--- config.mk ---
export PLATFORM = ihp-sg13g2
export DESIGN_NAME = mpc_sample_sched
export DESIGN_NICKNAME = d
export VERILOG_FILES = /design/src/rtl/mpc_sample_sched.sv
export SDC_FILE = /design/constraint.sdc
export NUM_CORES = 1
export LEC_CHECK = 0
export ABC_AREA = 1
export CAP_MARGIN = 20
export CORE_ASPECT_RATIO = 0.9
export CORE_MARGIN = 20
export CORE_UTILIZATION = 55
export CTS_BUF_LIST = sg13g2_buf_16
export CTS_CLUSTER_DIAMETER = 60
export DETAILED_ROUTE_END_ITERATION = 16
export DONT_BUFFER_PORTS = 1
export PLACE_DENSITY_LB_ADDON = 0.3
export SLEW_MARGIN = 20
export SYNTH_ARGS = -nofsm -noshare
export SYNTH_HDL_FRONTEND = slang
export SYNTH_SLANG_ARGS = --single-unit
--- constraint.sdc ---
create_clock -name clk_1 -period 1.6 [get_ports clk_1]
set_clock_uncertainty 0.15 [all_clocks]
set_input_delay 0.08 -clock clk_1 [delete_from_list [all_inputs] [get_ports clk_1]]
set_output_delay 0.08 -clock clk_1 [all_outputs]
set_load 0.01 [all_outputs]
--- src/rtl/mpc_sample_sched.sv ---
// rtl/mpc_sample_sched.sv - control-period scheduler: sample tick, frame latch, solver start and watchdog
module mpc_sample_sched #(
  parameter int PERIOD  = 10000,
  parameter int TIMEOUT = 9000
) (
  input  logic        clk_1,
  input  logic        rst_n,
  input  logic        ce_1,
  input  logic [31:0] meas0_in,
  input  logic [31:0] meas1_in,
  input  logic [31:0] ref_in,
  input  logic        solver_valid,
  input  logic        clr_flags,
  output logic [31:0] meas0_out,
  output logic [31:0] meas1_out,
  output logic [31:0] ref_out,
  output logic        start,
  output logic        busy,
  output logic        overrun,
  output logic        timeout,
  output logic [7:0]  ovr_cnt,
  output logic [15:0] sample_cnt
);

  localparam int PW = (PERIOD > 1) ? $clog2(PERIOD) : 1;
  localparam int BW = (TIMEOUT > 2) ? $clog2(TIMEOUT) : 1;

  typedef enum logic [1:0] {
    S_WAIT,
    S_START,
    S_BUSY
  } state_t;

  state_t        state;
  logic [PW-1:0] pcnt;
  logic [BW-1:0] bcnt;
  logic          tick;
  logic [7:0]    ovr_base;

  assign tick     = ce_1 && (pcnt == PW'(PERIOD - 1));
  assign start    = ce_1 && (state == S_START);
  assign busy     = (state != S_WAIT);
  // Clear is applied first so that a simultaneous overrun still counts from zero.
  assign ovr_base = clr_flags ? 8'd0 : ovr_cnt;

  always_ff @(posedge clk_1 or negedge rst_n) begin
    if (!rst_n) begin
      state      <= S_WAIT;
      pcnt       <= '0;
      bcnt       <= '0;
      meas0_out  <= '0;
      meas1_out  <= '0;
      ref_out    <= '0;
      overrun    <= 1'b0;
      timeout    <= 1'b0;
      ovr_cnt    <= '0;
      sample_cnt <= '0;
    end else if (ce_1) begin
      pcnt <= tick ? '0 : pcnt + 1'b1;

      if (clr_flags) begin
        overrun <= 1'b0;
        timeout <= 1'b0;
        ovr_cnt <= 8'd0;
      end
      if (tick && state != S_WAIT) begin
        overrun <= 1'b1;
        ovr_cnt <= (ovr_base == 8'hFF) ? 8'hFF : ovr_base + 8'd1;
      end

      case (state)
        S_WAIT: begin
          if (tick) begin
            meas0_out <= meas0_in;
            meas1_out <= meas1_in;
            ref_out   <= ref_in;
            state     <= S_START;
          end
        end
        S_START: begin
          bcnt  <= '0;
          state <= S_BUSY;
        end
        S_BUSY: begin
          // bcnt lags the enabled cycles since start by one, so TIMEOUT-2 lands the abort on start+TIMEOUT.
          if (solver_valid) begin
            sample_cnt <= sample_cnt + 16'd1;
            state      <= S_WAIT;
          end else if (bcnt == BW'(TIMEOUT - 2)) begin
            timeout <= 1'b1;
            state   <= S_WAIT;
          end else begin
            bcnt <= bcnt + 1'b1;
          end
        end
        default: state <= S_WAIT;
      endcase
    end
  end

endmodule

# After elaboration in Yosys (flattened, before gate mapping)
# Index checks and enable logic that the tools add are counted.
[totals]
out_inout_bits = 124
inputBits = 101
wordCells = 52
register_bits = 152
[classes]
eq_ne = 9
n_reduce_logical = 12
addsub = 4
n_mux = 17
[ops]
columns = ["cell", "n"]
rows = [
  ["2-to-1 mux 14 bit", 3],
  ["adder 14 x 1 -> 14 bit (second input constant)", 2],
  ["== test 14 bit (second input constant)", 2],
  ["one-hot mux 14 bit (2 select lines)", 1],
  ["2-to-1 mux 8 bit", 3],
  ["adder 16 x 1 -> 16 bit (second input constant)", 1],
  ["AND reduction 3 bit", 3],
  ["adder 8 x 1 -> 8 bit (second input constant)", 1],
  ["== test 8 bit (second input constant)", 1],
  ["2-to-1 mux 1 bit", 6],
  ["2-to-1 mux 2 bit", 3],
  ["inequality test 2 bit (second input constant)", 3],
  ["one-hot mux 2 bit (3 select lines)", 1],
  ["nonzero test 2 bit", 3],
  ["AND reduction 4 bit", 1],
  ["logical AND 1 bit", 3],
  ["inequality test 3 bit (second input constant)", 1],
  ["== test 2 x 1 -> 1 bit (second input constant)", 1],
  ["== test 2 bit (second input constant)", 1],
  ["logical NOT 2 bit", 1],
  ["AND reduction 2 bit", 1],
]

# Longest topological paths before layout
# Gate-level depths: netlist of the first run.
[logic_depth]
depth_word = 5
ltp_mapped = 13
depth_no_buf = 12

# Worst setup path after synthesis of the first run
# No wires, ideal clock.
[synth_timing]
path_type = "reg-to-reg"
from = "register pcnt[0]"
to = "register pcnt[13]"
required_time_ps = 1330
n_path_buf = 0
arrival_time_ps = 1190
period_less_slack_ps = 1460
setup_slack_ps = 140
setup_time_ps = 120
stages_incl_launch_ff = 12
cell_sequence = "dfrbpq_1 nand3_1 nor2_2 nand4_1 nor2_2 nand2_2 nor2_2 nand3_1 nor2_2 nand3_1 nand2b_2 nor2_2"
[synth_between]
elab_chain_len = 3
elab_cells_between_ends = 4
classes_between = "1 x add/sub; 1 x eq/ne; 1 x mux; 1 x reduce/logical"
[synth_lines]
columns = ["element", "line_no", "text"]
rows = [
  ["from (decl)", "35", "logic [PW-1:0] pcnt;"],
  ["from (signal assigned)", "59", "pcnt <= tick ? '0 : pcnt + 1'b1;"],
  ["branches (longest 2 deep; another with adder 14 x 1 -> 14 bit)", "--", ""],
  ["2-to-1 mux 14 bit (*)", "59", ""],
]
# Every way passes the cells marked *.
# A chain may end at the register's enable or synchronous reset.

# Worst setup path in the final report of the first run
[layout_timing]
from = "register pcnt[8]"
to = "register meas1_out[30]"
[layout_between]
elab_chain_len = 3
[layout_lines]
columns = ["element", "line_no", "text"]
rows = [
  ["== test 14 bit", "40", "assign tick = ce_1 && (pcnt == PW'(PERIOD - 1));"],
  ["logical AND 1 bit", "40", ""],
  ["AND reduction 3 bit (no line)", "--", ""],
  ["to (signal assigned)", "75", "meas1_out <= meas1_in;"],
  ["to (decl)", "15", "output logic [31:0] meas1_out,"],
]
# Every way passes these cells.

==> impl_metrics.toml, run 1 <==
[clock_tree]
clock_sinks = 152
cts_hold_buffers = 108
clkTransAtPathRegs_ns = 0.02
clockBufferDepth = 3
cts_tree = "done"
cts_buffers = 49
clk_latency_ns = 0.28
root_buffer = "buf_16"
h-tree-depth = 5

[drt]
vias = 4816
totalWireLength_mm = 28.05
antenna_left = 0
via_per_inst = 6.473
route.detailed.drc = 0
drt_iter0_markers = 302
drt_pass1_iterations = 4
routedWlPerCell_um = 37.70

[placed_design]
place_area_um2 = 11940
routabilityCongestion = 0.5804
io_buffers = 0
hpwl_mm = 17.46

[global_route]
globalRouteTotalUtil_pct = 10.52
grt_start_max_net_pins = 153
antenna_found_initial = 0
grt_pass1_vias = 4967
grt-ovfl-total = 0
grt_first_pass_wirelength_mm = 40.08

[synthesis]
ys_seq_area_share_pct = 63.85
ys_warn_count = 1
synth-seq-cells = 152
synthTopCellsByArea = "dfrbpq_1, mux2_1, xnor2_1"
netlist_area_um2 = 11660
synth_cell_types = 28
avgSynthCellArea_um2 = 22.17
yosysTopAreaCell = "dfrbpq_1"
synth.net_count = 627
yosys.area.top_type_share_pct = 63.85
synthCells = 526

[worst_hold_path]
hp-class = "input pin to asynchronous set/reset pin"

[worst_setup_path]
critPathKind = "flip-flop to flip-flop"
worst_ep_arrival_time_ns = 1.63
crit_fanout = 8
endpoint_kind = "flip-flop"
cp-start-kind = "flip-flop"
cp.required_ns = 1.61

[finish]
syn_to_final_growth_pct = 38.91
drive_above_1_share_pct = 14.78
fillers = 623
final_area_um2 = 16200
final_nets = 839
n_antenna_cell = 0

[sta]
rsz0062_at_grt = "yes"
worstMarginPinSlew_ns = 0.2556
setup_viol = 4
layout_setup_ws_ns = -0.02049
hold_viol_final = 152
slew_headroom_pct = 89.81
clock.fmax_ghz = 0.6171
whs_ns = -0.2426
slew_violations = 0
setup_tns_ns = -0.04705
drv_fanout = 1
period_share_pct = 101.3
period_needed_ns = 1.620

[status]
outcome = "complete, but fails checks"
violations = "negative hold slack, max-fanout violations, negative setup slack"

[floorplanning]
die_x_um = 193.5
die_area_um2 = 34470
core_area_um2 = 20260
rows = 35
ioPinCount = 225
die_y_um = 178.1
n_tap_cell = 0
initial_utilization_pct = 57.57

[power]
p_clk_share_pct = 49.0
seqPwrFrac_pct = 45.4
swShare_pct = 16.53
pwr_density_cell_nw_per_um2 = 759.5
internal-power_uw = 10270
peakVddDrop_uv = 17280
combPwrFrac_pct = 5.6
power.leakage_uw = 0.4386
p_sw_uw = 2035

[flow_run]
cap_violations = 0
-- critical path: stages (launching register included) --
cell and delay [ns]:
dfrbpq_1 0.19, inv_1 0.07, nor3_1 0.11, nand4_1 0.17, nor2b_2 0.15, nand2_2 0.09, buf_4 0.11, buf_4 0.12
buf_2 0.15, mux2_1 0.18
-- Yosys cell counts (all sizes together) --
cell type	number
inv	50
xor2	5
nand3b	4
and2	1
a22oi	5
nand2b	3
buf	16
nand3	21
mux2	96
nand4	14
nor3	18
o21ai	20
nor4	2
nor2b	5
nand2	42
dfrbpq	152
xnor2	19
nor2	34
a21oi	19
-- metrics by stage --
step / std cells / util (%) / setup WS [ns] / power (uW)
final: 744 / 79.97 / -0.02049 / 12310
after global routing: 744 / 79.97 / -0.06682 / 12580
after CTS: 725 / 78.89 / 0.02105 / 12210
after detailed placement: 560 / 58.94 / -0.007400 / 6025
after global placement: 560 / 58.94 / 0.09769 / 6003
after floorplan: 526 / - / 0.1403 / 5878
-- timing repair --
action,in CTS,in global routing
endpoints found under the hold margin,285,130
endpoints found under the setup margin,12,77
pin swaps,0,17
setup buffers,0,19
resized for setup,3,24
-- final cells by class --
cell class | instances | area, um^2 | area share [%]
Sequential cell | 152 | 7463 | 46.06
Multi-Input combinational cell | 308 | 3866 | 23.87
Timing Repair Buffer | 177 | 2326 | 14.36
Clock buffer | 49 | 2223 | 13.72
Inverter | 50 | 279.4 | 1.725
Clock inverter | 8 | 43.55 | 0.2688
-- routing by layer --
layer / vias up / GRT usage (%) / wire length (um)
Metal5: - / 0 / 0
Metal4: 0 / 0.5606 / 894
Metal3: 116 / 15.87 / 12080
Metal2: 2349 / 26.94 / 15070
Metal1: 2351 / - / -
-- state kept, by name, indices dropped and copies added, names as in the netlist --
signal	cells
timeout	1
sample_cnt	16
ref_out	32
meas0_out	32
state	2
overrun	1
ovr_cnt	8
bcnt	14
pcnt	14
meas1_out	32
-- power by group through the flow --
stage	Clock [uW]	Sequential, uW	Combinational [uW]
detailed placement	0	5600	423
finish	6030	5590	689
floorplan	0	5600	274
global route	6220	5610	751
CTS	6010	5570	626
global placement	0	5600	407
-- cells by family (layout without fill, tap and decap cells) --
group | after synthesis | count (layout) | share of synthesized area [%]
simple gates | 144 | 144 | 11.22
compound gates | 44 | 44 | 3.499
flops | 152 | 152 | 63.85
xor+xnor | 24 | 24 | 2.987
mux | 96 | 96 | 14.93
buf+inv | 66 | 284 | 3.516
-- layout by cell type (no fill, tap or decap), types with 14 or more instances in the layout --
master         netlist  final
xnor2_1             19     19
buf_16               0     49
nor2_1              25     21
o21ai_1             20     20
mux2_1              96     96
inv_1               48     54
dlygate4sd3_1        0    108
dfrbpq_1           152    143
buf_1                9     56
nand3_1             21     21
a21oi_1             19     18
nand2_1             36     32
nand4_1             14     14
-- worst paths after layout --
kind,start,to,cells past startpoint,slack (ns)
worst min-delay path,rst_n,ref_out[0]$_DFFE_PN0P_,0,-0.24
worst min register to register,pcnt[11]$_DFFE_PN0P_,pcnt[11]$_DFFE_PN0P_,1,0.14
max in group asynchronous,rst_n,meas1_out[4]$_DFFE_PN0P_,0,1.43
worst max-delay path,pcnt[8]$_DFFE_PN0P_,meas1_out[30]$_DFFE_PN0P_,9,-0.02
min in group clk_1,ce_1,bcnt[0]$_DFFE_PN0P_,6,0.03
worst max register to register,pcnt[8]$_DFFE_PN0P_,meas1_out[30]$_DFFE_PN0P_,9,-0.02
No activity file was read; power rests on OpenSTA's default activity.
==> run 2: changes to the inputs <==
--- a/config.mk
+++ b/config.mk
@@ -15,6 +15,7 @@
 export DETAILED_ROUTE_END_ITERATION = 16
 export DONT_BUFFER_PORTS = 1
 export PLACE_DENSITY_LB_ADDON = 0.3
+export REMOVE_ABC_BUFFERS = 1
 export SLEW_MARGIN = 20
 export SYNTH_ARGS = -nofsm -noshare
 export SYNTH_HDL_FRONTEND = slang
==> impl_metrics.toml, run 2 (synthesis results as in run 1) <==
[floorplanning]
n_tap_cell = 0
die_y_um = 178.1
rows = 35
ioPinCount = 225
die_x_um = 193.5
initial_utilization_pct = 57.57
core_area_um2 = 20260
die_area_um2 = 34470

[placed_design]
hpwl_mm = 17.37
routabilityCongestion = 0.6087
io_buffers = 0

[finish]
final_nets = 821
syn_to_final_growth_pct = 37.63
final_cell_mix = "dfrbpq_1, dlygate4sd3_1, mux2_1"
drive_above_1_share_pct = 15.01
reg_top3 = "meas0_out (32), meas1_out (32), ref_out (32)"
n_antenna_cell = 0
layout_commonest_cell = "dfrbpq_1"

[sta]
slew_headroom_pct = 91.35
drv_fanout = 1
slew_violations = 0
period_needed_ns = 1.603
whs_ns = -0.2446
worstMarginPinSlew_ns = 0.2169
setup_tns_ns = -0.002772
layout_setup_ws_ns = -0.002772
setup_viol = 1
clock.fmax_ghz = 0.6239
period_share_pct = 100.2
hold_viol_final = 152

[global_route]
busiest_layer = "Metal2"
grt_first_pass_wirelength_mm = 40.90
metal2_usage_pct = 29.73
metal4_usage_pct = 0.3129
grt_start_max_net_pins = 153
antenna_found_initial = 0
globalRouteTotalUtil_pct = 10.87
grt_pass1_vias = 4901
grt-ovfl-total = 0
grt.metal3_usage_pct = 15.13

[drt]
wl_metal2_mm = 16.91
routedWlPerCell_um = 39.57
antenna_left = 0
route.detailed.drc = 0
routed-wl-metal3_mm = 10.92
totalWireLength_mm = 28.73
via_per_inst = 6.646
vias = 4825
wl_metal4_um = 895
drt_pass1_iterations = 4
drt_iter0_markers = 299

[worst_setup_path]
cp.required_ns = 1.61
critPathKind = "flip-flop to flip-flop"
worst_ep_arrival_time_ns = 1.61
crit_fanout = 3
cp-start-kind = "flip-flop"
endpoint_kind = "flip-flop"

[clock_tree]
h-tree-depth = 5
cts_tree = "done"
cts_hold_buffers = 103
cts_buffers = 49
root_buffer = "buf_16"
clockBufferDepth = 3
clock_sinks = 152
clkTransAtPathRegs_ns = 0.02
clk_latency_ns = 0.28

[status]
outcome = "complete, but fails checks"
violations = "negative hold slack, max-fanout violations, negative setup slack"

[power]
peakVddDrop_uv = 18620
pwr_density_cell_nw_per_um2 = 764.4
power.leakage_uw = 0.4417

[worst_hold_path]
hp-class = "input pin to asynchronous set/reset pin"

[flow_run]
cap_violations = 0
-- run 2: cell types whose count changed in the layout (fill, tap and decap cells not counted), moves of 5 or more --
cell	change
buf_1	-20
dfrbpq_1	+7
dfrbpq_2	-7
dlygate4sd3_1	-6
buf_4	+5
-- run 2: critical path: stages, from the launching register on --
cell and delay (ns):
dfrbpq_1 0.19, inv_2 0.04, nor2_2 0.06, nand3_1 0.10
buf_4 0.11, nor2b_2 0.07, nand2_2 0.08, nor2b_2 0.11
nand2_2 0.09, nor2_2 0.11, nand2_2 0.11, nor2b_2 0.08
nand2_1 0.07, xnor2_1 0.09
-- run 2: layout make-up --
class                   count  area (um^2)
clock buffers              49         2223
repair buffers            159         2188
inverters                  50        279.4
clock inverters             8        43.55
multi-input cells         308         3868
fillers                   639         4206
flip-flops and latches    152         7450
-- run 2: stage by stage --
stage	util (%)	total power [uW]	worst slack, ns	cells	cell area (um^2)
2_1_floorplan	-	5871	-1.790	510	11530
3_3_place_gp	58.70	5997	0.02168	556	11890
3_5_place_dp	58.70	6025	0.002748	556	11890
4_1_cts	78.30	12210	0.003555	718	15860
5_1_grt	79.24	12540	-0.09690	726	16050
6_report	79.24	12270	-0.002772	726	16050
-- run 2: power breakdown --
group,switching [uW],internal [uW]
Combinational,311,316
Sequential,129,5460
Clock,1610,4450
-- run 2: path summary, 6_finish.rpt --
| check | cells after the start | to | startpoint | slack, ns |
|---|---|---|---|---|
| max | 13 | sample_cnt[11]$_DFFE_PN0P_ | state[1]$_DFFE_PN0P_ | -0.003 |
| min | 0 | meas1_out[4]$_DFFE_PN0P_ | rst_n | -0.24 |
| max reg2reg | 13 | sample_cnt[11]$_DFFE_PN0P_ | state[1]$_DFFE_PN0P_ | -0.003 |
| min reg2reg | 1 | pcnt[2]$_DFFE_PN0P_ | pcnt[2]$_DFFE_PN0P_ | 0.15 |
| max in group asynchronous | 0 | ovr_cnt[1]$_DFFE_PN0P_ | rst_n | 1.39 |
| min in group clk_1 | 6 | bcnt[6]$_DFFE_PN0P_ | ce_1 | 0.02 |
-- run 2: routing by layer --
metal	up-vias	part of all wire, %
Metal5	-	0
Metal4	0	3.1
Metal3	137	38
Metal2	2376	59
Metal1	2312	-
-- run 2: repair_timing --
item	4_1_cts	5_1_grt
pin swaps	1	15
gates resized for setup	1	33
setup endpoints to repair	1	101
endpoints found under the hold margin	280	152
setup buffers	2	9
==> run 3: changes to the inputs <==
--- a/config.mk
+++ b/config.mk
@@ -14,6 +14,7 @@
 export CTS_CLUSTER_DIAMETER = 60
 export DETAILED_ROUTE_END_ITERATION = 16
 export DONT_BUFFER_PORTS = 1
+export MAX_ROUTING_LAYER = Metal4
 export PLACE_DENSITY_LB_ADDON = 0.3
 export REMOVE_ABC_BUFFERS = 1
 export SLEW_MARGIN = 20
==> impl_metrics.toml, run 3 (synthesis results as in run 1) <==
[drt]
totalWireLength_mm = 28.82
antenna_left = 0
routedWlPerCell_um = 39.59
vias = 4802
via_per_inst = 6.596
route.detailed.drc = 0
drt_iter0_markers = 352
drt_pass1_iterations = 4

[clock_tree]
clock_sinks = 152
cts_hold_buffers = 103
clkTransAtPathRegs_ns = 0.02
clockBufferDepth = 3
h-tree-depth = 5
cts_buffers = 49
clk_latency_ns = 0.28
root_buffer = "buf_16"
cts_tree = "done"

[sta]
worstMarginPinSlew_ns = 0.2247
whs_ns = -0.2416
drv_fanout = 1
clock.fmax_ghz = 0.6224
setup_viol = 1
hold_viol_final = 152
slew_headroom_pct = 91.04
layout_setup_ws_ns = -0.006578
slew_violations = 0
period_needed_ns = 1.607
period_share_pct = 100.4

[global_route]
grt_start_max_net_pins = 153
grt-ovfl-total = 0
antenna_found_initial = 0
globalRouteTotalUtil_pct = 15.09
grt_pass1_vias = 4964
grt_first_pass_wirelength_mm = 41.00

[finish]
syn_to_final_growth_pct = 37.74
seqCellArea_um2 = 7452
final_nets = 823
n_antenna_cell = 0
layout_commonest_cell = "dfrbpq_1"
reg_top3 = "meas0_out (32), meas1_out (32), ref_out (32)"
final_cell_mix = "dfrbpq_1, dlygate4sd3_1, mux2_1"
multi_input_area_um2 = 3868
fillers = 638
drive_above_1_share_pct = 15.25

[floorplanning]
rows = 35
initial_utilization_pct = 57.57
die_y_um = 178.1
die_area_um2 = 34470
n_tap_cell = 0
die_x_um = 193.5
ioPinCount = 225
core_area_um2 = 20260

[power]
swShare_pct = 16.68
internal-power_uw = 10220
power.leakage_uw = 0.4408
peakVddDrop_uv = 18630
pwr_density_cell_nw_per_um2 = 763.6
seqPwrFrac_pct = 45.5
p_clk_share_pct = 49.3
combPwrFrac_pct = 5.1
p_sw_uw = 2047

[worst_setup_path]
crit_fanout = 3
crit_slowest_cell = "dfrbpq_1"
rrSetupSlack_ns = -0.007
r2r_cells = 13
cp.required_ns = 1.61
critPathMaxStageDelay_ns = 0.19
path_cells = "inv_2, nor2_2, nand3_1, buf_4, nor2b_2, nand2_2, nor2b_2, nand2_2, nor2_2, nand2_2, nor2b_2, nand2_1, xnor2_1"
cp-start-kind = "flip-flop"
worst_ep_arrival_time_ns = 1.61
timing.rr.end = "sample_cnt[11]$_DFFE_PN0P_"
timing.rr.start = "state[1]$_DFFE_PN0P_"
critPathKind = "flip-flop to flip-flop"
endpoint_kind = "flip-flop"

[status]
violations = "negative hold slack, max-fanout violations, negative setup slack"
outcome = "complete, but fails checks"

[placed_design]
dpl_worst_slack_ns = 0.002748
routabilityCongestion = 0.7660
hpwl_mm = 17.37
io_buffers = 0

[flow_run]
cap_violations = 0

[worst_hold_path]
hp-class = "input pin to asynchronous set/reset pin"
run 3: cell types whose count changed in the layout (fill, tap and decap cells not counted):
cell	before	now
dfrbpq_2	2	3
buf_1	36	37
buf_4	12	11
buf_2	8	10
dfrbpq_1	150	149
run 3: worst max path at each step:
stage	startpoint	endpoint	slack [ns]
2_1_floorplan	pcnt[6]$_DFFE_PN0P_	meas0_out[0]$_DFFE_PN0P_	-1.79
3_3_place_gp	pcnt[2]$_DFFE_PN0P_	ovr_cnt[2]$_DFFE_PN0P_	0.02
3_5_place_dp	pcnt[2]$_DFFE_PN0P_	ovr_cnt[6]$_DFFE_PN0P_	0.003
4_1_cts	ce_1	sample_cnt[11]$_DFFE_PN0P_	0.004
5_1_grt	state[1]$_DFFE_PN0P_	sample_cnt[11]$_DFFE_PN0P_	-0.11
6_report	state[1]$_DFFE_PN0P_	sample_cnt[11]$_DFFE_PN0P_	-0.007
run 3: final cells by class:
| class | instances | share of cell area [%] |
|---|---|---|
| sequential | 152 | 46.39 |
| multi-input combinational | 308 | 24.08 |
| clock buffer | 49 | 13.84 |
| timing repair buffer | 161 | 13.69 |
| inverter | 50 | 1.739 |
| clock inverter | 8 | 0.2711 |
run 3: metal layers:
metal	track usage [%]	wire [um]	share of wire, %	up-vias
Metal1	-	-	-	2309
Metal2	29.67	16930	59	2362
Metal3	15.10	10960	38	131
Metal4	0.4824	930	3.2	0
Metal5	-	0	0	-
run 3: power groups by stage:
stage / combinational [uW] / clock, uW / sequential [uW]
detailed placement: 413 / 0 / 5610
finish: 628 / 6050 / 5590
floorplan: 267 / 0 / 5600
global placement: 396 / 0 / 5600
CTS: 598 / 6030 / 5580
global route: 691 / 6250 / 5600
run 3: critical path, delay by kind of cell, from the launching register on:
kind / cells / cell delay [ns]
flip-flops: 1 / 0.19
XOR/XNOR: 1 / 0.09
AND/OR/NAND/NOR: 10 / 0.89
buffers and inverters: 2 / 0.16
run 3: metrics by stage:
step / util, % / instances / setup TNS [ns] / power [uW] / instance area [um^2]
5_1_grt: 79.30 / 728 / -0.1774 / 12540 / 16060
3_3_place_gp: 58.70 / 556 / 0 / 5997 / 11890
3_5_place_dp: 58.70 / 556 / 0 / 6025 / 11890
6_report: 79.30 / 728 / -0.006578 / 12270 / 16060
2_1_floorplan: - / 510 / -173.44 / 5871 / 11530
4_1_cts: 78.30 / 718 / 0 / 12210 / 15860
run 3: repair_timing:
item | 4_1_cts | 5_1_grt
pin swaps | 1 | 19
resized for setup | 1 | 33
setup endpoints to repair | 1 | 100
setup buffers | 2 | 12
endpoints found under the hold margin | 280 | 152
